This run uses the IHP SG13G2 PDK with a modified .lib file. The gates' delay, capacitance and power values were changed, so the results differ from those of the original IHP SG13G2. The other PDK files (.lef, .gds, wire RC) are unchanged.

==> src/rtl/saci_pkg.sv <==
// Shared frame geometry and FSM state encoding for the SACI slave.
package saci_pkg;

  localparam int FRAME_LEN = 53;
  localparam int CMD_W     = 7;
  localparam int ADDR_W    = 12;
  localparam int DATA_W    = 32;
  localparam int PAYLOAD_W = FRAME_LEN - 1;
  localparam int CNT_W     = 6;

  typedef enum logic [2:0] {
    IDLE,
    RX,
    REQ,
    TX,
    DONE
  } saci_state_e;

endpackage

==> src/rtl/saci_sync.sv <==
// Multi-flop synchronizer with a selectable idle level applied on reset.
module saci_sync #(
  parameter int   STAGES  = 2,
  parameter logic RST_VAL = 1'b0
) (
  input  logic clk_i,
  input  logic rst_i,
  input  logic d_i,
  output logic q_o
);

  logic [STAGES-1:0] sync_reg;

  generate
    for (genvar gi = 0; gi < STAGES; gi++) begin : g_stage
      always_ff @(posedge clk_i or posedge rst_i) begin
        if (rst_i) begin
          sync_reg[gi] <= RST_VAL;
        end else if (gi == 0) begin
          sync_reg[gi] <= d_i;
        end else begin
          sync_reg[gi] <= sync_reg[(gi == 0) ? 0 : gi-1];
        end
      end
    end
  endgenerate

  assign q_o = sync_reg[STAGES-1];

endmodule

==> src/rtl/saci_slave_oversampled.sv <==
// SACI serial slave: oversamples the master's clock with clk_i, decodes a
// 53-bit command frame into a register request and shifts back the response.
module saci_slave_oversampled
  import saci_pkg::*;
#(
  parameter int SYNC_STAGES = 2,
  parameter int RSP_DELAY   = 0
) (
  input  logic              clk_i,
  input  logic              rst_i,
  input  logic              saci_clk_i,
  input  logic              saci_sel_n_i,
  input  logic              saci_cmd_i,
  output logic              saci_rsp_o,
  output logic              req_o,
  output logic              wr_o,
  output logic [CMD_W-1:0]  cmd_o,
  output logic [ADDR_W-1:0] addr_o,
  output logic [DATA_W-1:0] wdata_o,
  input  logic              ack_i,
  input  logic [DATA_W-1:0] rdata_i,
  output logic              busy_o
);

  localparam int DLY_W = $clog2(RSP_DELAY + 2);

  logic sclk_s, sel_n_s, cmd_s;
  logic sclk_d_reg;
  logic rise, fall;

  saci_state_e          state_reg;
  logic [CNT_W-1:0]     cnt_reg;
  logic [DLY_W-1:0]     dly_reg;
  logic [PAYLOAD_W-1:0] shift_reg;
  logic [FRAME_LEN-1:0] tx_reg;
  logic [PAYLOAD_W-1:0] rx_word;

  logic              req_reg, wr_reg, rsp_reg;
  logic [CMD_W-1:0]  cmd_reg;
  logic [ADDR_W-1:0] addr_reg;
  logic [DATA_W-1:0] wdata_reg;

  saci_sync #(.STAGES(SYNC_STAGES), .RST_VAL(1'b0)) u_sync_clk (
    .clk_i(clk_i), .rst_i(rst_i), .d_i(saci_clk_i), .q_o(sclk_s));
  saci_sync #(.STAGES(SYNC_STAGES), .RST_VAL(1'b1)) u_sync_sel (
    .clk_i(clk_i), .rst_i(rst_i), .d_i(saci_sel_n_i), .q_o(sel_n_s));
  saci_sync #(.STAGES(SYNC_STAGES), .RST_VAL(1'b0)) u_sync_cmd (
    .clk_i(clk_i), .rst_i(rst_i), .d_i(saci_cmd_i), .q_o(cmd_s));

  assign rise    = sclk_s & ~sclk_d_reg;
  assign fall    = ~sclk_s & sclk_d_reg;
  assign rx_word = {shift_reg[PAYLOAD_W-2:0], cmd_s};

  always_ff @(posedge clk_i or posedge rst_i) begin
    if (rst_i) begin
      state_reg  <= IDLE;
      sclk_d_reg <= 1'b0;
      cnt_reg    <= '0;
      dly_reg    <= '0;
      shift_reg  <= '0;
      tx_reg     <= '0;
      req_reg    <= 1'b0;
      wr_reg     <= 1'b0;
      cmd_reg    <= '0;
      addr_reg   <= '0;
      wdata_reg  <= '0;
      rsp_reg    <= 1'b0;
    end else begin
      sclk_d_reg <= sclk_s;
      case (state_reg)
        IDLE: begin
          req_reg <= 1'b0;
          rsp_reg <= 1'b0;
          if (rise && !sel_n_s && cmd_s) begin
            cnt_reg   <= CNT_W'(PAYLOAD_W);
            state_reg <= RX;
          end
        end
        RX: begin
          if (sel_n_s) begin
            state_reg <= IDLE;
          end else if (rise) begin
            shift_reg <= rx_word;
            cnt_reg   <= cnt_reg - 1'b1;
            if (cnt_reg == CNT_W'(1)) begin
              state_reg <= REQ;
              req_reg   <= 1'b1;
              wr_reg    <= rx_word[PAYLOAD_W-1];
              cmd_reg   <= rx_word[PAYLOAD_W-2 -: CMD_W];
              addr_reg  <= rx_word[DATA_W +: ADDR_W];
              wdata_reg <= rx_word[DATA_W-1:0];
            end
          end
        end
        REQ: begin
          // Rise strobes here are the master's idle bits and are not shifted.
          if (sel_n_s) begin
            req_reg   <= 1'b0;
            state_reg <= IDLE;
          end else if (ack_i) begin
            req_reg   <= 1'b0;
            tx_reg    <= {1'b1, wr_reg, cmd_reg, addr_reg, wr_reg ? wdata_reg : rdata_i};
            dly_reg   <= RSP_DELAY[DLY_W-1:0];
            cnt_reg   <= CNT_W'(FRAME_LEN);
            state_reg <= TX;
          end
        end
        TX: begin
          if (sel_n_s) begin
            rsp_reg   <= 1'b0;
            state_reg <= IDLE;
          end else if (fall) begin
            if (dly_reg != '0) begin
              dly_reg <= dly_reg - 1'b1;
            end else if (cnt_reg != '0) begin
              rsp_reg <= tx_reg[FRAME_LEN-1];
              tx_reg  <= {tx_reg[FRAME_LEN-2:0], 1'b0};
              cnt_reg <= cnt_reg - 1'b1;
            end else begin
              // Last bit has now been held for a full saci period.
              rsp_reg   <= 1'b0;
              state_reg <= DONE;
            end
          end
        end
        DONE: begin
          rsp_reg <= 1'b0;
          if (sel_n_s) state_reg <= IDLE;
        end
        default: state_reg <= IDLE;
      endcase
    end
  end

  assign saci_rsp_o = rsp_reg;
  assign req_o      = req_reg;
  assign wr_o       = wr_reg;
  assign cmd_o      = cmd_reg;
  assign addr_o     = addr_reg;
  assign wdata_o    = wdata_reg;
  assign busy_o     = (state_reg != IDLE);

endmodule

==> config.mk <==
export PLATFORM = ihp-sg13g2
export DESIGN_NAME = saci_slave_oversampled
export DESIGN_NICKNAME = d
export VERILOG_FILES = /design/src/rtl/saci_pkg.sv /design/src/rtl/saci_sync.sv /design/src/rtl/saci_slave_oversampled.sv
export SDC_FILE = /design/constraint.sdc
export NUM_CORES = 1
export LEC_CHECK = 0
export ABC_CLOCK_PERIOD_IN_PS = 9800
export BUFFER_PORTS_ARGS = -buffer_cell sg13g2_buf_2
export CORE_MARGIN = 18
export CORE_UTILIZATION = 50
export DETAILED_ROUTE_END_ITERATION = 6
export LIB_FILES = /design/modified/sg13g2_stdcell_typ_1p20V_25C.lib
export PLACE_DENSITY = 0.75
export SKIP_LAST_GASP = 1
export SLEW_MARGIN = 0
export SYNTH_ARGS = -nofsm -noshare
export SYNTH_HDL_FRONTEND = slang
export SYNTH_SLANG_ARGS = --single-unit
==> constraint.sdc <==
create_clock -name clk_i -period 9.8 [get_ports clk_i]
set_clock_uncertainty 0.1 [all_clocks]
set_input_delay 0.98 -clock clk_i [delete_from_list [all_inputs] [get_ports clk_i]]
set_output_delay 0.98 -clock clk_i [all_outputs]
set_load 0.03 [all_outputs]
==> ihp-sg13g2_excerpts/config.mk <==
# Some lines of ihp-sg13g2/config.mk
# The design's config.mk overrides what is set with ?=.
export DONT_USE_CELLS += \
sg13g2_lgcp_1 \
sg13g2_sighold \
sg13g2_slgcp_1 \
sg13g2_dfrbp_2
export MIN_ROUTING_LAYER    ?= Metal2
export MAX_ROUTING_LAYER    ?= Metal5
==> ihp-sg13g2_excerpts/tech.lef <==
# Some lines of ihp-sg13g2/lef/sg13g2_tech.lef
LAYER Metal2
  TYPE ROUTING ;
  DIRECTION VERTICAL ;
  PITCH 0.48 ;
  WIDTH 0.20 ;
END Metal2
LAYER Metal3
  TYPE ROUTING ;
  DIRECTION HORIZONTAL ;
  PITCH 0.42 ;
  WIDTH 0.20 ;
END Metal3
LAYER Metal4
  TYPE ROUTING ;
  DIRECTION VERTICAL ;
  PITCH 0.48 ;
  WIDTH 0.20 ;
END Metal4
LAYER Metal5
  TYPE ROUTING ;
  DIRECTION HORIZONTAL ;
  PITCH 0.42 ;
  WIDTH 0.20 ;
END Metal5
# Some lines of ihp-sg13g2/lef/sg13g2_stdcell.lef
SITE CoreSite
  CLASS CORE ;
  SIZE 0.48 BY 3.78 ;
END CoreSite
==> ihp-sg13g2_excerpts/setRC.tcl <==
# Some lines of ihp-sg13g2/setRC.tcl
# kohm/um and pF/um, for estimates until the routed wires are extracted.
set_layer_rc -layer Metal2 -resistance 2.53519E-03 -capacitance 1.69121E-04
set_layer_rc -layer Metal3 -resistance 1.54329E-03 -capacitance 1.82832E-04
set_layer_rc -layer Metal4 -resistance 6.31424E-04 -capacitance 1.66454E-04
set_layer_rc -layer Metal5 -resistance 6.84051E-04 -capacitance 8.57431E-05
set_wire_rc -signal -resistance 2.07259E-03 -capacitance 1.73072E-04
set_wire_rc -clock -resistance 2.48603E-03 -capacitance 1.44812E-04
==> ihp-sg13g2_excerpts/modified/cells.lib <==
/* modified .lib: these are not the original PDK's values */
/* An excerpt, not the whole library; the values are the modified ones that the flow read. It holds,
   for a selection of cell families, the type with the most total area after synthesis of the first
   run. It also covers part of the worst setup path after synthesis of the first run. Some of that
   path's arcs have their delay table, with only the index points near the path's slews and loads.
   Where several tables fit an arc's edges, the slowest sets its delay; tables that set no delay on
   this path are left out. The other tables are samples, cut to their first index points. Everything
   else is left out. */
/* /design/modified/sg13g2_stdcell_typ_1p20V_25C.lib (modified) */
library (sg13g2_stdcell_typ_1p20V_25C) {
  delay_model : table_lookup;
  capacitive_load_unit (1,pf);
  leakage_power_unit : "1pW";
  time_unit : "1ns";
  voltage_unit : "1V";
  nom_voltage : 1.2;
  power_lut_template (POWER_7x7ds1) {
    variable_1 : input_transition_time;
    variable_2 : total_output_net_capacitance;
  }
  lu_table_template (TIMING_DELAY_7x7ds1) {
    variable_1 : input_net_transition;
    variable_2 : total_output_net_capacitance;
  }
  power_lut_template (passive_POWER_7x1ds1) {
    variable_1 : input_transition_time;
  }
  cell (sg13g2_a21oi_1) {
    area : 9.072;
    cell_leakage_power : 72.1205;
    pin (Y) {
      direction : "output";
      function : "!((A1*A2)+B1)";
      timing () {
        related_pin : "B1";
        timing_sense : negative_unate;
        timing_type : combinational;
        when : "(A1 * !A2)";
        cell_fall (TIMING_DELAY_7x7ds1) {
          index_1 ("0.0186, 0.0966");
          index_2 ("0.001, 0.0234");
          values ( \
            "0.029162, 0.0974026", \
            "0.0577035, 0.157885" \
          );
        }
      }
      internal_power () {
        related_pin : "B1";
        rise_power (POWER_7x7ds1) {
          index_1 ("0.0186, 0.0966");
          index_2 ("0.001, 0.0234");
          values ( \
            "0.00286621, 0.00343808", \
            "0.00279024, 0.00312001" \
          );
        }
      }
    }
    pin (A1) {
      direction : "input";
      capacitance : 0.00256183;
    }
    pin (A2) {
      direction : "input";
      capacitance : 0.00259207;
    }
    pin (B1) {
      direction : "input";
      capacitance : 0.00244655;
    }
  }
  cell (sg13g2_and2_1) {
    area : 9.072;
    cell_leakage_power : 152.747;
    pin (X) {
      direction : "output";
      function : "(A*B)";
      timing () {
        related_pin : "A";
        timing_sense : positive_unate;
        timing_type : combinational;
        cell_rise (TIMING_DELAY_7x7ds1) {
          index_1 ("0.0186, 0.0966");
          index_2 ("0.001, 0.0234");
          values ( \
            "0.110717, 0.225587", \
            "0.164474, 0.280969" \
          );
        }
      }
    }
    pin (A) {
      direction : "input";
      capacitance : 0.00279682;
    }
    pin (B) {
      direction : "input";
      capacitance : 0.00278973;
    }
  }
  cell (sg13g2_buf_1) {
    area : 7.2576;
    cell_leakage_power : 121.349;
    pin (X) {
      direction : "output";
      function : "A";
    }
    pin (A) {
      direction : "input";
      capacitance : 0.00242183;
    }
  }
  cell (sg13g2_buf_4) {
    area : 14.5152;
    pin (X) {
      direction : "output";
      function : "A";
      timing () {
        related_pin : "A";
        timing_sense : positive_unate;
        timing_type : combinational;
        cell_fall (TIMING_DELAY_7x7ds1) {
          index_1 ("0.0186, 0.0966");
          index_2 ("0.001, 0.0936");
          values ( \
            "0.0649424, 0.131712", \
            "0.103839, 0.171657" \
          );
        }
      }
    }
    pin (A) {
      direction : "input";
      capacitance : 0.0039613;
    }
  }
  cell (sg13g2_dfrbpq_1) {
    area : 48.9888;
    cell_leakage_power : 449.254;
    pin (Q) {
      direction : "output";
      function : "IQ";
      timing () {
        related_pin : "CLK";
        timing_sense : non_unate;
        timing_type : rising_edge;
        cell_rise (TIMING_DELAY_7x7ds1) {
          index_1 ("0.0186, 0.0966");
          index_2 ("0.001, 0.0234, 0.039");
          values ( \
            "0.200079, 0.283592, 0.339036", \
            "0.24817, 0.332419, 0.388012" \
          );
        }
      }
    }
    pin (CLK) {
      direction : "input";
      capacitance : 0.00296356;
      internal_power () {
        rise_power (passive_POWER_7x1ds1) {
          index_1 ("0.0186, 0.0966, 0.174");
          values ( \
            "0.0152446, 0.0147115, 0.0147479" \
          );
        }
      }
    }
    pin (D) {
      direction : "input";
      capacitance : 0.00151899;
    }
    pin (RESET_B) {
      direction : "input";
      capacitance : 0.00544273;
    }
    ff (IQ,IQN) {
      clear : "RESET_B'";
      clocked_on : "CLK";
      next_state : "D";
    }
  }
  cell (sg13g2_inv_1) {
    area : 5.4432;
    cell_leakage_power : 36.5419;
    pin (Y) {
      direction : "output";
      function : "!(A)";
      timing () {
        related_pin : "A";
        timing_sense : negative_unate;
        timing_type : combinational;
        cell_rise (TIMING_DELAY_7x7ds1) {
          index_1 ("0.0186, 0.0966, 0.174");
          index_2 ("0.001, 0.0234, 0.039");
          values ( \
            "0.0263228, 0.108668, 0.164015", \
            "0.0509868, 0.163045, 0.220598", \
            "0.0633079, 0.206118, 0.270383" \
          );
        }
      }
    }
    pin (A) {
      direction : "input";
      capacitance : 0.00217926;
    }
  }
  cell (sg13g2_mux2_1) {
    area : 18.144;
    cell_leakage_power : 157.657;
    pin (X) {
      direction : "output";
      function : "(!S*A0)+(S*A1)";
      timing () {
        related_pin : "S";
        timing_sense : negative_unate;
        timing_type : combinational;
        when : "(A0 * !A1)";
        cell_rise (TIMING_DELAY_7x7ds1) {
          index_1 ("0.0186, 0.0966, 0.174");
          index_2 ("0.001, 0.0234, 0.039");
          values ( \
            "0.177965, 0.284598, 0.35187", \
            "0.229249, 0.336042, 0.403335", \
            "0.261142, 0.367895, 0.435067" \
          );
        }
      }
      internal_power () {
        related_pin : "S";
        rise_power (POWER_7x7ds1) {
          index_1 ("0.0186, 0.0966, 0.174");
          index_2 ("0.001, 0.0234, 0.039");
          values ( \
            "0.00789679, 0.00822791, 0.00825184", \
            "0.00781732, 0.00813166, 0.00818246", \
            "0.00779018, 0.00804292, 0.00809651" \
          );
        }
      }
    }
    pin (A0) {
      direction : "input";
      capacitance : 0.00275274;
    }
    pin (A1) {
      direction : "input";
      capacitance : 0.00285576;
    }
    pin (S) {
      direction : "input";
      capacitance : 0.00499981;
    }
  }
  cell (sg13g2_nand2_1) {
    area : 7.2576;
    cell_leakage_power : 46.31;
    pin (Y) {
      direction : "output";
      function : "!(A*B)";
      timing () {
        related_pin : "B";
        timing_sense : negative_unate;
        timing_type : combinational;
        cell_fall (TIMING_DELAY_7x7ds1) {
          index_1 ("0.174, 0.3294, 0.6408");
          index_2 ("0.001, 0.0234, 0.039");
          values ( \
            "0.0991214, 0.263121, 0.353763", \
            "0.123726, 0.331765, 0.43375", \
            "0.156412, 0.438575, 0.564202" \
          );
        }
      }
    }
    pin (A) {
      direction : "input";
      capacitance : 0.00297251;
    }
    pin (B) {
      direction : "input";
      capacitance : 0.00306746;
    }
  }
  cell (sg13g2_nor2b_1) {
    area : 9.072;
    cell_leakage_power : 140.679;
    pin (Y) {
      direction : "output";
      function : "!(A+!B_N)";
    }
    pin (A) {
      direction : "input";
      capacitance : 0.00228031;
    }
    pin (B_N) {
      direction : "input";
      capacitance : 0.00176743;
    }
  }
  cell (sg13g2_nor4_1) {
    area : 10.8864;
    pin (Y) {
      direction : "output";
      function : "!(A+B+C+D)";
      timing () {
        related_pin : "D";
        timing_sense : negative_unate;
        timing_type : combinational;
        cell_rise (TIMING_DELAY_7x7ds1) {
          index_1 ("0.0186, 0.0966, 0.174");
          index_2 ("0.001, 0.0234, 0.039");
          values ( \
            "0.131872, 0.630265, 0.96957", \
            "0.17712, 0.677396, 1.01829", \
            "0.212263, 0.727535, 1.06814" \
          );
        }
      }
    }
    pin (A) {
      direction : "input";
      capacitance : 0.00232966;
    }
    pin (B) {
      direction : "input";
      capacitance : 0.00234234;
    }
    pin (C) {
      direction : "input";
      capacitance : 0.00231842;
    }
    pin (D) {
      direction : "input";
      capacitance : 0.00220942;
    }
  }
  cell (sg13g2_o21ai_1) {
    area : 9.072;
    cell_leakage_power : 92.4472;
    pin (Y) {
      direction : "output";
      function : "!((A1+A2)*B1)";
      timing () {
        related_pin : "A1";
        timing_sense : negative_unate;
        timing_type : combinational;
        cell_rise (TIMING_DELAY_7x7ds1) {
          index_1 ("0.0186, 0.0966");
          index_2 ("0.001, 0.0234, 0.039");
          values ( \
            "0.0748625, 0.250462, 0.370702", \
            "0.10679, 0.286756, 0.407313" \
          );
        }
      }
    }
    pin (A1) {
      direction : "input";
      capacitance : 0.00289953;
    }
    pin (A2) {
      direction : "input";
      capacitance : 0.00287292;
    }
    pin (B1) {
      direction : "input";
      capacitance : 0.00276028;
    }
  }
  cell (sg13g2_or2_1) {
    area : 9.072;
    cell_leakage_power : 64.3412;
    pin (X) {
      direction : "output";
      function : "(A+B)";
      timing () {
        related_pin : "A";
        timing_sense : positive_unate;
        timing_type : combinational;
        cell_rise (TIMING_DELAY_7x7ds1) {
          index_1 ("0.0186, 0.0966, 0.174");
          index_2 ("0.001, 0.0234, 0.039");
          values ( \
            "0.072713, 0.15782, 0.213848", \
            "0.120654, 0.206436, 0.262533", \
            "0.151571, 0.238475, 0.294519" \
          );
        }
      }
    }
    pin (A) {
      direction : "input";
      capacitance : 0.0021725;
    }
    pin (B) {
      direction : "input";
      capacitance : 0.00202147;
    }
  }
}
Results with the modified .lib:
# [Use of the excerpt's cells after synthesis of the first run]
[synth_cells_by_type] cell="dfrbpq_1" count=174 area_um2=8524.1
[synth_cells_by_type] cell="mux2_1" count=177 area_um2=3211.5
[synth_cells_by_type] cell="a21oi_1" count=70 area_um2=635.0
[synth_cells_by_type] cell="nor2b_1" count=34 area_um2=308.4
[synth_cells_by_type] cell="buf_1" count=26 area_um2=188.7
[synth_cells_by_type] cell="buf_4" count=8 area_um2=116.1
[synth_cells_by_type] cell="nand2_1" count=12 area_um2=87.1
[synth_cells_by_type] cell="o21ai_1" count=8 area_um2=72.6
[synth_cells_by_type] cell="inv_1" count=7 area_um2=38.1
[synth_cells_by_type] cell="nor4_1" count=3 area_um2=32.7
[synth_cells_by_type] cell="and2_1" count=3 area_um2=27.2
[synth_cells_by_type] cell="or2_1" count=2 area_um2=18.1
[synth_cells_by_type] cell="other types (18)" count=90 area_um2=899.8
[synth_cells_by_type] cell="total" count=614 area_um2=14159.4

# [Worst setup path after synthesis of the first run, arc by arc]
# No wires, ideal clock.
[synth_launch] path_kind="input port to flip-flop" port_arrival_ns=0.9800
[synth_arcs] cell="nor2b_1" pins="B_N to Y" edges="rise to rise" input_transition_ns=0.0000 load_cap_pF=0.0025 cell_delay_ns=0.1345 t_out_ns=1.1145
[synth_arcs] cell="a21oi_1" pins="B1 to Y" edges="rise to fall" input_transition_ns=0.0903 load_cap_pF=0.0021 cell_delay_ns=0.0604 t_out_ns=1.1749
[synth_arcs] cell="nor4_1" pins="D to Y" edges="fall to rise" input_transition_ns=0.0602 load_cap_pF=0.0060 cell_delay_ns=0.2675 t_out_ns=1.4424
[synth_arcs] cell="nand2_1" pins="B to Y" edges="rise to fall" input_transition_ns=0.3050 load_cap_pF=0.0028 cell_delay_ns=0.1356 t_out_ns=1.5780
[synth_arcs] cell="buf_2" pins="A to X" edges="fall to fall" input_transition_ns=0.0849 load_cap_pF=0.0338 cell_delay_ns=0.1422 t_out_ns=1.7202
[synth_arcs] cell="buf_4" pins="A to X" edges="fall to fall" input_transition_ns=0.0668 load_cap_pF=0.0495 cell_delay_ns=0.1243 t_out_ns=1.8446
[synth_arcs] cell="mux2_1" pins="S to X" edges="fall to rise" input_transition_ns=0.0548 load_cap_pF=0.0015 cell_delay_ns=0.2042 t_out_ns=2.0488
[synth_capture] arrival_time_ns=2.0488 required_time_ns=9.5427 path_slack_ns=7.4939

Results with the modified .lib:
==> flow_results.xml, run 1 <==
<?xml version="1.0" encoding="UTF-8"?>
<metrics>
  <group name="status">
    <metric name="status" unit="">finished with violations</metric>
    <metric name="failed_checks" unit="">max-fanout violations</metric>
  </group>
  <group name="placement">
    <metric name="buffer_ports.inserted" unit="">92</metric>
    <metric name="hpwl" unit="um">16800</metric>
    <metric name="finalWeightedCongestion" unit="">0.514</metric>
    <metric name="dp_slack" unit="ps">6540</metric>
    <metric name="placedInstanceArea" unit="um^2">15100</metric>
    <metric name="placed_cells" unit="">739</metric>
  </group>
  <group name="finish">
    <metric name="largest_reg_flops" unit="">53</metric>
    <metric name="finish.instance_area" unit="um^2">16700</metric>
    <metric name="fin_cells" unit="">802</metric>
    <metric name="area_growth_synth_to_finish" unit="%">18.1</metric>
    <metric name="layout-drive-gt1-share" unit="%">20.1</metric>
    <metric name="n_antenna_cell" unit="">0</metric>
    <metric name="finalNetCount" unit="">828</metric>
  </group>
  <group name="critical_path">
    <metric name="cp_data_required_time" unit="ps">9930</metric>
    <metric name="critical_path.reg2reg.endpoint" unit="">wdata_o[19]</metric>
    <metric name="regToRegStartpoint" unit="">u_sync_sel.q_o</metric>
    <metric name="endpoint_kind" unit="">flip-flop</metric>
    <metric name="setup.worst_path.start_class" unit="">flip-flop</metric>
    <metric name="cp_max_fo" unit="">8</metric>
    <metric name="reg2reg_slack" unit="ps">6630</metric>
    <metric name="cp.arrival" unit="ps">3300</metric>
    <metric name="crit_start" unit="">u_sync_sel.q_o</metric>
    <metric name="worst_setup_ep" unit="">wdata_o[19]</metric>
    <metric name="depth_of_the_worst_register_to_register_path" unit="">8</metric>
    <metric name="criticalPathCategory" unit="">flip-flop to flip-flop</metric>
  </group>
  <group name="detailed_routing">
    <metric name="drt_drc_violations_left" unit="">0</metric>
    <metric name="drc_marker_count_from_the_first_detailed_route_iteration" unit="">178</metric>
    <metric name="number_of_nets_still_failing_antenna_checks_after_routing" unit="">0</metric>
    <metric name="routed_wl_metal3" unit="um">9760</metric>
    <metric name="finalWirelength" unit="um">22300</metric>
    <metric name="wl_per_cell" unit="um">27.8</metric>
    <metric name="firstDrtPassIters" unit="">4</metric>
    <metric name="metal4_wirelength" unit="um">409</metric>
    <metric name="drt-metal2-wl" unit="um">12200</metric>
    <metric name="num_vias" unit="">4974</metric>
    <metric name="drt-vias-per-instance" unit="">6.20</metric>
  </group>
  <group name="power">
    <metric name="power_share_of_the_sequential_group" unit="%">58.7</metric>
    <metric name="power.static_leakage" unit="nW">719</metric>
    <metric name="sw_frac_of_total" unit="%">12.6</metric>
    <metric name="p_sw" unit="mW">0.324</metric>
    <metric name="power.total" unit="mW">2.56</metric>
    <metric name="power-per-cell-area" unit="nW/um^2">153</metric>
    <metric name="p_comb_share" unit="%">5.0</metric>
    <metric name="vdd_drop_max" unit="uV">2780</metric>
    <metric name="internal_power" unit="mW">2.24</metric>
    <metric name="clockPowerShare" unit="%">36.2</metric>
  </group>
  <group name="synthesis">
    <metric name="yosys.area.top_type_share" unit="%">60.2</metric>
    <metric name="netlist_top_cells_area" unit="">sg13g2_dfrbpq_1 60%, sg13g2_mux2_1 23%, sg13g2_a21oi_1 4.5%, sg13g2_nor2b_1 2.2%, sg13g2_nor2_1 1.9%</metric>
    <metric name="synthXorXnorAreaFrac" unit="%">0</metric>
    <metric name="post_synth_and_or_nand_nor_area_fraction" unit="%">7.82</metric>
    <metric name="synth_compound_area_share" unit="%">5.75</metric>
    <metric name="synthMostInstantiatedCell" unit="">sg13g2_mux2_1</metric>
    <metric name="synth_common_cells" unit="">177 x sg13g2_mux2_1, 174 x sg13g2_dfrbpq_1, 70 x sg13g2_a21oi_1</metric>
    <metric name="synth_sequential_area_ratio" unit="%">60.2</metric>
    <metric name="synth_cells" unit="">614</metric>
    <metric name="synth.largest_area_cell" unit="">sg13g2_dfrbpq_1</metric>
    <metric name="mappedNetlistArea" unit="um^2">14200</metric>
    <metric name="ys_seq_elements" unit="">174</metric>
    <metric name="postSynthNetCount" unit="">652</metric>
    <metric name="synth.lib_cells_used.distinct" unit="">30</metric>
    <metric name="ys_dominant_reg_cell" unit="">sg13g2_dfrbpq_1</metric>
    <metric name="yosys_warnings" unit="">1</metric>
    <metric name="avgSynthCellArea" unit="um^2">23.1</metric>
    <metric name="dominant_combinational_cell_family_by_area_after_synthesis" unit="">multiplexers</metric>
    <metric name="synth.area.mux_share" unit="%">22.7</metric>
  </group>
  <group name="clocking">
    <metric name="cts.root.buffer_cell" unit="">sg13g2_buf_8</metric>
    <metric name="cts_repair_resize_count" unit="">0</metric>
    <metric name="ctsHoldBuffers" unit="">0</metric>
    <metric name="cts_buffer_depth" unit="">3</metric>
    <metric name="clkSinkCount" unit="">174</metric>
    <metric name="clkTransAtPathRegs" unit="ps">30</metric>
    <metric name="clock_latency" unit="ps">400</metric>
    <metric name="numCtsBuffers" unit="">49</metric>
    <metric name="tritoncts_clock_tree" unit="">done</metric>
    <metric name="cts-htree-levels" unit="">5</metric>
    <metric name="post_cts_setup_repair_bufs" unit="">0</metric>
  </group>
  <group name="global_routing">
    <metric name="grt_start_max_net_pins" unit="">17</metric>
    <metric name="grt_pass1_vias" unit="">5386</metric>
    <metric name="grt_resource_usage_total" unit="%">7.35</metric>
    <metric name="grt_first_pass_wirelength" unit="um">36000</metric>
    <metric name="globalRouteOverflowTotal" unit="">0</metric>
    <metric name="antenna_violations_before_repair" unit="">0</metric>
  </group>
  <group name="timing">
    <metric name="worstMarginPinSlew" unit="ps">567</metric>
    <metric name="slew_headroom" unit="%">77.4</metric>
    <metric name="rsz0062_at_grt" unit="">false</metric>
    <metric name="tns" unit="ps">0</metric>
    <metric name="fin_crit" unit="ps">3170</metric>
    <metric name="min_period_over_period" unit="%">32.4</metric>
    <metric name="final_hold_viol_count" unit="">0</metric>
    <metric name="final.setup.worst_slack" unit="ps">6630</metric>
    <metric name="drv_slew" unit="">0</metric>
    <metric name="fanout_violations" unit="">1</metric>
    <metric name="setup_violations" unit="">0</metric>
    <metric name="maxClockFrequency" unit="MHz">315</metric>
  </group>
  <group name="floorplan">
    <metric name="top_ports" unit="">93</metric>
    <metric name="fp.coreArea" unit="um^2">27900</metric>
    <metric name="std_cell_rows" unit="">44</metric>
    <metric name="number_of_well_taps" unit="">0</metric>
    <metric name="dieWidth" unit="um">204</metric>
    <metric name="initial_utilization" unit="%">50.7</metric>
    <metric name="dieArea" unit="um^2">41700</metric>
    <metric name="die-height" unit="um">204</metric>
  </group>
  <group name="min_path">
    <metric name="hp-class" unit="">flip-flop to flip-flop</metric>
  </group>
  <group name="job">
    <metric name="drv_cap" unit="">0</metric>
  </group>
</metrics>
[per-layer routing]
layer	up-vias	track usage, %	part of all wire [%]
Metal5	-	0	0
Metal2	2249	18.8	54
Metal4	0	0.107	1.8
Metal1	2665	-	-
Metal3	60	11.4	44
[kinds of logic after synthesis]
logic type,Yosys count
and+or+nand+nor,125
DFF,174
AOI/OAI and AO/OA,87
buffers and inverters,51
muxes,177
[worst min-delay path by stage]
stage | depth (start not counted) | slack [ps] | startpoint | end
after floorplan | 0 | 140 | u_sync_clk.sync_reg[0] | u_sync_clk.q_o
after global placement | 0 | 140 | u_sync_clk.sync_reg[0] | u_sync_clk.q_o
after detailed placement | 0 | 140 | u_sync_clk.sync_reg[0] | u_sync_clk.q_o
after CTS | 0 | 150 | u_sync_clk.sync_reg[0] | u_sync_clk.q_o
after global routing | 0 | 160 | u_sync_sel.sync_reg[0] | u_sync_sel.q_o
final | 0 | 150 | u_sync_clk.sync_reg[0] | u_sync_clk.q_o
[power by group through the flow]
stage               registers (mW)  logic, mW  clock network, mW
global route                  1.51      0.142              0.973
CTS                           1.51      0.129              0.938
detailed placement            1.52      0.129                  0
global placement              1.51      0.122                  0
finish                        1.51      0.129              0.928
floorplan                     1.52      0.105                  0
[critical path, cell delays in order, from the launching register on]
cell and delay [ps]:
sg13g2_dfrbpq_1 300, sg13g2_inv_2 130, sg13g2_nor2_2 240, sg13g2_nand4_1 440, sg13g2_nor2_1 650, sg13g2_buf_1 300, sg13g2_buf_1 260, sg13g2_buf_1 270
sg13g2_mux2_1 330
[per-stage QoR]
step	hold WS [ps]	utilization (%)
final	147	59.8
after global routing	155	59.8
after CTS	148	59.8
after detailed placement	138	54.0
after global placement	139	54.0
after floorplan	137	-
[final cells by class]
cell class,count,area [um^2]
fillers,1338,11200
flip-flops and latches,174,8520
multi-input cells,389,5130
clock buffers,63,1630
repair buffers,167,1380
inverters,9,52.6
[cells in the final DEF (no fill, tap or decap), drive strengths merged, types with 3 or more instances in the layout]
| cell | n |
|---|---|
| nor3 | 3 |
| nor2 | 40 |
| nor4 | 4 |
| a22oi | 5 |
| a21o | 3 |
| nand3 | 8 |
| a21oi | 70 |
| o21ai | 8 |
| nand2 | 12 |
| buf | 230 |
| mux2 | 177 |
| dfrbpq | 174 |
| nor2b | 34 |
| nand3b | 3 |
| nand4 | 3 |
| nand2b | 8 |
| and2 | 3 |
| inv | 9 |
(Power assumes the default switching activity.)
==> run 2, diff against run 1 <==
--- a/config.mk
+++ b/config.mk
@@ -5,13 +5,13 @@
 export SDC_FILE = /design/constraint.sdc
 export NUM_CORES = 1
 export LEC_CHECK = 0
-export ABC_CLOCK_PERIOD_IN_PS = 9800
+export ABC_CLOCK_PERIOD_IN_PS = 2900
 export BUFFER_PORTS_ARGS = -buffer_cell sg13g2_buf_2
 export CORE_MARGIN = 18
 export CORE_UTILIZATION = 50
 export DETAILED_ROUTE_END_ITERATION = 6
 export LIB_FILES = /design/modified/sg13g2_stdcell_typ_1p20V_25C.lib
-export PLACE_DENSITY = 0.75
+export PLACE_DENSITY = 0.78
 export SKIP_LAST_GASP = 1
 export SLEW_MARGIN = 0
 export SYNTH_ARGS = -nofsm -noshare
==> constraint.sdc (replaced) <==
create_clock -name clk_i -period 2.9 [get_ports clk_i]
set_clock_uncertainty 0.1 [all_clocks]
set_input_delay 0.29 -clock clk_i [delete_from_list [all_inputs] [get_ports clk_i]]
set_output_delay 0.29 -clock clk_i [all_outputs]
set_load 0.03 [all_outputs]
Results with the modified .lib:
==> run 2 against run 1 <==
Net effect:
- the run still ends with max-fanout violations unresolved
- sequential power rose to 3.4 times the previous value
- combinational power rose to 3.4 times the previous value
- design area rose by 0.71%
- flip-flop and latch count did not move
- worst hold slack barely moved
- highest routed layer unchanged
==> flow_results.xml, run 2 (synthesis results as in run 1) <==
<?xml version="1.0" encoding="UTF-8"?>
<metrics>
  <group name="global_routing">
    <metric name="groute.layer.metal4.usage" unit="%">0.139</metric>
    <metric name="grt_busiest_layer" unit="">Metal2</metric>
    <metric name="grt_start_max_net_pins" unit="">17</metric>
    <metric name="use_metal3" unit="%">11.6</metric>
    <metric name="grt_pass1_vias" unit="">5535</metric>
    <metric name="grt_resource_usage_total" unit="%">7.67</metric>
    <metric name="globalRouteOverflowTotal" unit="">0</metric>
    <metric name="antenna_violations_before_repair" unit="">0</metric>
    <metric name="grt_first_pass_wirelength" unit="um">37400</metric>
    <metric name="use_metal2" unit="%">19.9</metric>
  </group>
  <group name="critical_path">
    <metric name="crit_top_cell" unit="">sg13g2_buf_1</metric>
    <metric name="depth_of_the_worst_register_to_register_path" unit="">9</metric>
    <metric name="regToRegStartpoint" unit="">u_sync_sel.q_o</metric>
    <metric name="endpoint_kind" unit="">flip-flop</metric>
    <metric name="criticalPathCategory" unit="">flip-flop to flip-flop</metric>
    <metric name="critical_path.reg2reg.endpoint" unit="">shift_reg[16]</metric>
    <metric name="cpPeakStageDelay" unit="ps">310</metric>
    <metric name="critical_path.slowest_cell" unit="">sg13g2_dfrbpq_1</metric>
    <metric name="cp_max_fo" unit="">8</metric>
    <metric name="cp.arrival" unit="ps">2580</metric>
    <metric name="setup.worst_path.start_class" unit="">flip-flop</metric>
    <metric name="path_buf_inv" unit="">6</metric>
    <metric name="path_cells" unit="">inv_2 &gt; nor2_2 &gt; nand4_1 &gt; buf_1 &gt; buf_1 &gt; buf_1 &gt; buf_1 &gt; buf_1 &gt; mux2_1</metric>
    <metric name="reg2reg_slack" unit="ps">450</metric>
    <metric name="worst_path_dominant_cell_family" unit="">buffers and inverters</metric>
    <metric name="cp_data_required_time" unit="ps">3040</metric>
  </group>
  <group name="status">
    <metric name="failed_checks" unit="">max-fanout violations</metric>
    <metric name="status" unit="">finished with violations</metric>
  </group>
  <group name="floorplan">
    <metric name="initial_utilization" unit="%">50.7</metric>
    <metric name="dieWidth" unit="um">204</metric>
    <metric name="top_ports" unit="">93</metric>
    <metric name="fp.coreArea" unit="um^2">27900</metric>
    <metric name="number_of_well_taps" unit="">0</metric>
    <metric name="die-height" unit="um">204</metric>
    <metric name="dieArea" unit="um^2">41700</metric>
    <metric name="std_cell_rows" unit="">44</metric>
  </group>
  <group name="min_path">
    <metric name="worstHoldStart" unit="">u_sync_clk.sync_reg[0]</metric>
    <metric name="min_delay_worst_endpoint" unit="">u_sync_clk.q_o</metric>
    <metric name="worstHoldPathCells" unit="">0</metric>
    <metric name="hp-class" unit="">flip-flop to flip-flop</metric>
  </group>
  <group name="detailed_routing">
    <metric name="wl_per_cell" unit="um">28.9</metric>
    <metric name="drt-metal2-wl" unit="um">12800</metric>
    <metric name="firstDrtPassIters" unit="">4</metric>
    <metric name="metal4_wirelength" unit="um">625</metric>
    <metric name="drt_drc_violations_left" unit="">0</metric>
    <metric name="drt-vias-per-instance" unit="">6.42</metric>
    <metric name="routed_wl_metal3" unit="um">10100</metric>
    <metric name="number_of_nets_still_failing_antenna_checks_after_routing" unit="">0</metric>
    <metric name="finalWirelength" unit="um">23500</metric>
    <metric name="drc_marker_count_from_the_first_detailed_route_iteration" unit="">303</metric>
    <metric name="num_vias" unit="">5224</metric>
  </group>
  <group name="finish">
    <metric name="layout-drive-gt1-share" unit="%">20.0</metric>
    <metric name="area_growth_synth_to_finish" unit="%">18.9</metric>
    <metric name="layout.cells.most_common_list" unit="">177 x sg13g2_mux2_1, 174 x sg13g2_dfrbpq_1, 107 x sg13g2_buf_2</metric>
    <metric name="finalNetCount" unit="">840</metric>
    <metric name="finish.instance_area" unit="um^2">16800</metric>
    <metric name="largest_reg_flops" unit="">53</metric>
    <metric name="n_antenna_cell" unit="">0</metric>
    <metric name="num-fill-cells" unit="">1323</metric>
    <metric name="layout.cells.most_common" unit="">sg13g2_mux2_1</metric>
  </group>
  <group name="power">
    <metric name="power.total" unit="mW">8.68</metric>
    <metric name="power.static_leakage" unit="nW">716</metric>
    <metric name="power-per-cell-area" unit="nW/um^2">515</metric>
    <metric name="vdd_drop_max" unit="uV">3600</metric>
  </group>
  <group name="timing">
    <metric name="final.setup.worst_slack" unit="ps">451</metric>
    <metric name="tns" unit="ps">0</metric>
    <metric name="rsz0062_at_grt" unit="">false</metric>
    <metric name="min_period_over_period" unit="%">84.4</metric>
    <metric name="final_hold_viol_count" unit="">0</metric>
    <metric name="maxClockFrequency" unit="MHz">408</metric>
    <metric name="fin_crit" unit="ps">2450</metric>
    <metric name="worstMarginPinSlew" unit="ps">680</metric>
    <metric name="drv_slew" unit="">0</metric>
    <metric name="slew_headroom" unit="%">72.9</metric>
    <metric name="fanout_violations" unit="">1</metric>
    <metric name="setup_violations" unit="">0</metric>
  </group>
  <group name="placement">
    <metric name="placedInstanceArea" unit="um^2">15200</metric>
    <metric name="hpwl" unit="um">17300</metric>
    <metric name="finalWeightedCongestion" unit="">0.508</metric>
    <metric name="buffer_ports.inserted" unit="">92</metric>
    <metric name="dp_slack" unit="ps">483</metric>
  </group>
  <group name="clocking">
    <metric name="cts_buffer_depth" unit="">3</metric>
    <metric name="clkTransAtPathRegs" unit="ps">30</metric>
    <metric name="cts.root.buffer_cell" unit="">sg13g2_buf_8</metric>
    <metric name="numCtsBuffers" unit="">49</metric>
    <metric name="clock_latency" unit="ps">400</metric>
    <metric name="clkSinkCount" unit="">174</metric>
    <metric name="tritoncts_clock_tree" unit="">done</metric>
    <metric name="cts-htree-levels" unit="">5</metric>
    <metric name="cts_repair_resize_count" unit="">0</metric>
  </group>
  <group name="job">
    <metric name="drv_cap" unit="">0</metric>
  </group>
</metrics>
[run 2: routing by layer]
layer   vias to the layer above  share of wire, %
Metal1                     2694                 -
Metal2                     2393                55
Metal3                      137                43
Metal4                        0               2.7
Metal5                        -                 0
[run 2: stage by stage]
| stage | utilization (%) | std cells | hold WS, ps |
|---|---|---|---|
| finish | 60.3 | 814 | 147 |
| global route | 60.3 | 814 | 162 |
| CTS | 60.3 | 814 | 148 |
| detailed placement | 54.2 | 748 | 138 |
| global placement | 54.2 | 748 | 139 |
| floorplan | - | 614 | 137 |
[run 2: how the worst max path moves through the flow]
| stage | from | end | slack [ps] | depth (start not counted) |
|---|---|---|---|---|
| 6_report | u_sync_sel.q_o | shift_reg[16] | 450 | 9 |
| 5_1_grt | u_sync_sel.q_o | shift_reg[16] | 220 | 9 |
| 3_5_place_dp | u_sync_sel.q_o | shift_reg[23] | 480 | 9 |
| 4_1_cts | u_sync_sel.q_o | shift_reg[16] | 430 | 9 |
| 3_3_place_gp | u_sync_sel.q_o | shift_reg[23] | 620 | 9 |
| 2_1_floorplan | rst_i | addr_o[0] | 100 | 1 |
[run 2: what timing repair did]
action,4_1_cts,5_1_grt
hold buffers,3,0
hold endpoints to repair,3,0
setup buffers,0,0
[run 2: worst reg2reg max path: stages, from the launching register on]
cell	delay (ps)
sg13g2_dfrbpq_1	310
sg13g2_inv_2	120
sg13g2_nor2_2	210
sg13g2_nand4_1	230
sg13g2_buf_1	210
sg13g2_buf_1	170
sg13g2_buf_1	200
sg13g2_buf_1	230
sg13g2_buf_1	230
sg13g2_mux2_1	270
[run 2: where the power goes]
group          internal, mW  switching, mW  total (mW)
logic                 0.246          0.198       0.444
registers              4.99          0.102        5.09
clock network          2.34          0.806        3.14
[run 2: final cells by class]
type	instances	area, um^2	area share (%)
Inverter	9	54.4	0.323
Multi-Input combinational cell	389	5130	30.5
Clock buffer	63	1630	9.69
Timing Repair Buffer	179	1500	8.88
Sequential cell	174	8520	50.6
==> run 3, diff against run 2 <==
--- a/config.mk
+++ b/config.mk
@@ -5,13 +5,14 @@
 export SDC_FILE = /design/constraint.sdc
 export NUM_CORES = 1
 export LEC_CHECK = 0
-export ABC_CLOCK_PERIOD_IN_PS = 2900
+export ABC_AREA = 1
+export ABC_CLOCK_PERIOD_IN_PS = 2400
 export BUFFER_PORTS_ARGS = -buffer_cell sg13g2_buf_2
 export CORE_MARGIN = 18
 export CORE_UTILIZATION = 50
 export DETAILED_ROUTE_END_ITERATION = 6
 export LIB_FILES = /design/modified/sg13g2_stdcell_typ_1p20V_25C.lib
-export PLACE_DENSITY = 0.78
+export PLACE_DENSITY = 0.75
 export SKIP_LAST_GASP = 1
 export SLEW_MARGIN = 0
 export SYNTH_ARGS = -nofsm -noshare
==> constraint.sdc (replaced) <==
create_clock -name clk_i -period 2.4 [get_ports clk_i]
set_clock_uncertainty 0.1 [all_clocks]
set_input_delay 0.24 -clock clk_i [delete_from_list [all_inputs] [get_ports clk_i]]
set_output_delay 0.24 -clock clk_i [all_outputs]
set_load 0.03 [all_outputs]
Results with the modified .lib:
==> run 3 against run 2 <==
Net effect:
- the run still ends with max-fanout violations unresolved
- sequential power is 39% higher
- design area grew 3.4%
- power increased by 46%
- register-to-register slack worse by 210 ps
- non-clock buffer count up 32
- critical path type unchanged
- largest power group unchanged
==> flow_results.xml, run 3 <==
<?xml version="1.0" encoding="UTF-8"?>
<metrics>
  <group name="timing">
    <metric name="fanout_violations" unit="">1</metric>
    <metric name="worstMarginPinSlew" unit="ps">287</metric>
    <metric name="rsz0062_at_grt" unit="">false</metric>
    <metric name="slew_headroom" unit="%">88.6</metric>
    <metric name="final_hold_viol_count" unit="">0</metric>
    <metric name="tns" unit="ps">0</metric>
    <metric name="fin_crit" unit="ps">2160</metric>
    <metric name="setup_violations" unit="">0</metric>
    <metric name="final.setup.worst_slack" unit="ps">243</metric>
    <metric name="min_period_over_period" unit="%">89.9</metric>
    <metric name="drv_slew" unit="">0</metric>
    <metric name="maxClockFrequency" unit="MHz">464</metric>
  </group>
  <group name="clocking">
    <metric name="tritoncts_clock_tree" unit="">done</metric>
    <metric name="numCtsBuffers" unit="">49</metric>
    <metric name="clock_latency" unit="ps">410</metric>
    <metric name="cts_buffer_depth" unit="">3</metric>
    <metric name="cts-htree-levels" unit="">5</metric>
    <metric name="cts.root.buffer_cell" unit="">sg13g2_buf_8</metric>
    <metric name="clkTransAtPathRegs" unit="ps">30</metric>
    <metric name="clkSinkCount" unit="">174</metric>
  </group>
  <group name="critical_path">
    <metric name="setup.worst_path.start_class" unit="">flip-flop</metric>
    <metric name="depth_of_the_worst_register_to_register_path" unit="">10</metric>
    <metric name="endpoint_kind" unit="">flip-flop</metric>
    <metric name="cp_max_fo" unit="">8</metric>
    <metric name="regToRegStartpoint" unit="">state_reg[2]</metric>
    <metric name="cp.arrival" unit="ps">2290</metric>
    <metric name="crit_start" unit="">state_reg[2]</metric>
    <metric name="reg2reg_slack" unit="ps">240</metric>
    <metric name="critical_path.reg2reg.endpoint" unit="">wdata_o[21]</metric>
    <metric name="criticalPathCategory" unit="">flip-flop to flip-flop</metric>
    <metric name="cp_data_required_time" unit="ps">2540</metric>
  </group>
  <group name="synthesis">
    <metric name="synth.lib_cells_used.distinct" unit="">24</metric>
    <metric name="synth_compound_area_share" unit="%">11.3</metric>
    <metric name="ys_dominant_reg_cell" unit="">sg13g2_dfrbpq_1</metric>
    <metric name="ys_seq_elements" unit="">174</metric>
    <metric name="synth.area.mux_share" unit="%">3.47</metric>
    <metric name="post_synth_and_or_nand_nor_area_fraction" unit="%">19.7</metric>
    <metric name="synthXorXnorAreaFrac" unit="%">0.198</metric>
    <metric name="yosys_warnings" unit="">1</metric>
    <metric name="yosys.area.top_type_share" unit="%">58.2</metric>
    <metric name="synth_sequential_area_ratio" unit="%">58.2</metric>
    <metric name="avgSynthCellArea" unit="um^2">16.4</metric>
    <metric name="synthMostInstantiatedCell" unit="">sg13g2_nand2_1</metric>
    <metric name="postSynthNetCount" unit="">930</metric>
    <metric name="synth_cells" unit="">892</metric>
    <metric name="mappedNetlistArea" unit="um^2">14600</metric>
    <metric name="synth.largest_area_cell" unit="">sg13g2_dfrbpq_1</metric>
    <metric name="dominant_combinational_cell_family_by_area_after_synthesis" unit="">simple AND/OR/NAND/NOR gates</metric>
    <metric name="netlist_top_cells_area" unit="">sg13g2_dfrbpq_1 58%, sg13g2_nand2_1 13%, sg13g2_o21ai_1 8.1%, sg13g2_mux2_1 3.5%, sg13g2_a21oi_1 3.0%</metric>
    <metric name="synth_common_cells" unit="">262 x sg13g2_nand2_1, 174 x sg13g2_dfrbpq_1, 130 x sg13g2_o21ai_1</metric>
  </group>
  <group name="placement">
    <metric name="finalWeightedCongestion" unit="">0.500</metric>
    <metric name="placedInstanceArea" unit="um^2">15700</metric>
    <metric name="buffer_ports.inserted" unit="">92</metric>
    <metric name="dp_slack" unit="ps">59.1</metric>
    <metric name="placed_cells" unit="">1045</metric>
    <metric name="hpwl" unit="um">19000</metric>
  </group>
  <group name="power">
    <metric name="power.static_leakage" unit="nW">728</metric>
    <metric name="vdd_drop_max" unit="uV">14400</metric>
    <metric name="power-per-cell-area" unit="nW/um^2">726</metric>
  </group>
  <group name="detailed_routing">
    <metric name="drt-vias-per-instance" unit="">5.65</metric>
    <metric name="finalWirelength" unit="um">25400</metric>
    <metric name="routed_wl_metal3" unit="um">11100</metric>
    <metric name="number_of_nets_still_failing_antenna_checks_after_routing" unit="">0</metric>
    <metric name="num_vias" unit="">6289</metric>
    <metric name="firstDrtPassIters" unit="">4</metric>
    <metric name="metal4_wirelength" unit="um">647</metric>
    <metric name="drt-metal2-wl" unit="um">13700</metric>
    <metric name="drt_drc_violations_left" unit="">0</metric>
    <metric name="wl_per_cell" unit="um">22.8</metric>
    <metric name="drc_marker_count_from_the_first_detailed_route_iteration" unit="">318</metric>
  </group>
  <group name="global_routing">
    <metric name="globalRouteOverflowTotal" unit="">0</metric>
    <metric name="grt_pass1_vias" unit="">6506</metric>
    <metric name="grt_first_pass_wirelength" unit="um">40400</metric>
    <metric name="antenna_violations_before_repair" unit="">0</metric>
    <metric name="grt_start_max_net_pins" unit="">17</metric>
    <metric name="grt_resource_usage_total" unit="%">8.03</metric>
  </group>
  <group name="floorplan">
    <metric name="dieArea" unit="um^2">42900</metric>
    <metric name="initial_utilization" unit="%">50.4</metric>
    <metric name="std_cell_rows" unit="">45</metric>
    <metric name="number_of_well_taps" unit="">0</metric>
    <metric name="die-height" unit="um">207</metric>
    <metric name="dieWidth" unit="um">207</metric>
    <metric name="top_ports" unit="">93</metric>
    <metric name="fp.coreArea" unit="um^2">29100</metric>
  </group>
  <group name="finish">
    <metric name="layout-drive-gt1-share" unit="%">16.6</metric>
    <metric name="n_antenna_cell" unit="">0</metric>
    <metric name="multi_input_comb_area" unit="um^2">5080</metric>
    <metric name="post-route-util" unit="%">59.9</metric>
    <metric name="layout.cells.most_common_list" unit="">261 x sg13g2_nand2_1, 174 x sg13g2_dfrbpq_1, 130 x sg13g2_o21ai_1</metric>
    <metric name="layout.area.seq" unit="um^2">8520</metric>
    <metric name="largest_reg_flops" unit="">53</metric>
    <metric name="num-fill-cells" unit="">1498</metric>
    <metric name="finalNetCount" unit="">1139</metric>
    <metric name="fin_cells" unit="">1113</metric>
    <metric name="finish.instance_area" unit="um^2">17400</metric>
    <metric name="area_growth_synth_to_finish" unit="%">18.9</metric>
    <metric name="layout.cells.most_common" unit="">sg13g2_nand2_1</metric>
  </group>
  <group name="job">
    <metric name="drv_cap" unit="">0</metric>
  </group>
  <group name="status">
    <metric name="failed_checks" unit="">max-fanout violations</metric>
    <metric name="status" unit="">finished with violations</metric>
  </group>
  <group name="min_path">
    <metric name="hp-class" unit="">flip-flop to flip-flop</metric>
    <metric name="min_delay_worst_endpoint" unit="">u_sync_clk.q_o</metric>
    <metric name="worstHoldStart" unit="">u_sync_clk.sync_reg[0]</metric>
    <metric name="worstHoldPathCells" unit="">0</metric>
  </group>
</metrics>
run 3: cell types whose count changed in the layout (fill, tap and decap cells not counted), moves of 12 or more:
cell	change
sg13g2_inv_1	+66
sg13g2_nand2b_1	+22
sg13g2_a21oi_1	-21
sg13g2_buf_1	+22
sg13g2_nor2b_1	-33
sg13g2_o21ai_1	+122
sg13g2_nor2_1	+12
sg13g2_mux2_1	-149
sg13g2_nand2_1	+249
run 3: layer usage:
metal   GRT usage, %  share of wire (%)  vias to the layer above
Metal5             0                  0                        -
Metal4        0.0934                2.5                        0
Metal3          12.8                 44                      112
Metal2          20.0                 54                     2760
Metal1             -                  -                     3417
run 3: cell type report:
| class | count | share of cell area, % |
|---|---|---|
| inverters | 77 | 2.50 |
| flip-flops and latches | 174 | 49.0 |
| clock buffers | 63 | 9.37 |
| multi-input cells | 588 | 29.2 |
| repair buffers | 211 | 10.0 |
run 3: cells by family after synthesis:
family | Yosys count
XOR/XNOR | 2
AND/OR/NAND/NOR | 377
multiplexers | 28
AO/OA/AOI/OAI | 181
flip-flops | 174
buffers and inverters | 130
run 3: what timing repair did:
action                                  CTS  global route
endpoints found under the setup margin    0            44
hold buffers                              3             0
setup buffers                             0             2
hold endpoints to repair                  3             0
gates resized for setup                   0             3
run 3: stage by stage:
stage          hold WS (ps)  power [mW]
2_1_floorplan           137        8.35
3_3_place_gp            138        8.83
3_5_place_dp            143        8.87
4_1_cts                 153        12.7
5_1_grt                 158        13.0
6_report                151        12.6
run 3: worst max-delay path by stage:
stage                  end  slack [ps]
3_3_place_gp   wdata_o[11]          40
2_1_floorplan    addr_o[0]         690
6_report       wdata_o[21]         240
3_5_place_dp   wdata_o[12]          60
5_1_grt          addr_o[0]          20
4_1_cts        wdata_o[12]          30
run 3: where the power goes:
| group | internal [mW] | switching (mW) |
|---|---|---|
| registers | 6.76 | 0.288 |
| logic | 0.800 | 0.985 |
| clock network | 2.82 | 0.977 |
| total | 10.4 | 2.25 |
run 3: critical path, cell delays in order, from the launching register on:
cell             delay, ps
sg13g2_dfrbpq_1        280
sg13g2_inv_2            90
sg13g2_nand2_2         140
sg13g2_nor2_2          210
sg13g2_nand2_2         140
sg13g2_nor3_2          250
sg13g2_buf_1           160
sg13g2_buf_1           200
sg13g2_buf_1           210
sg13g2_nor2_1          110
sg13g2_a21oi_1          90
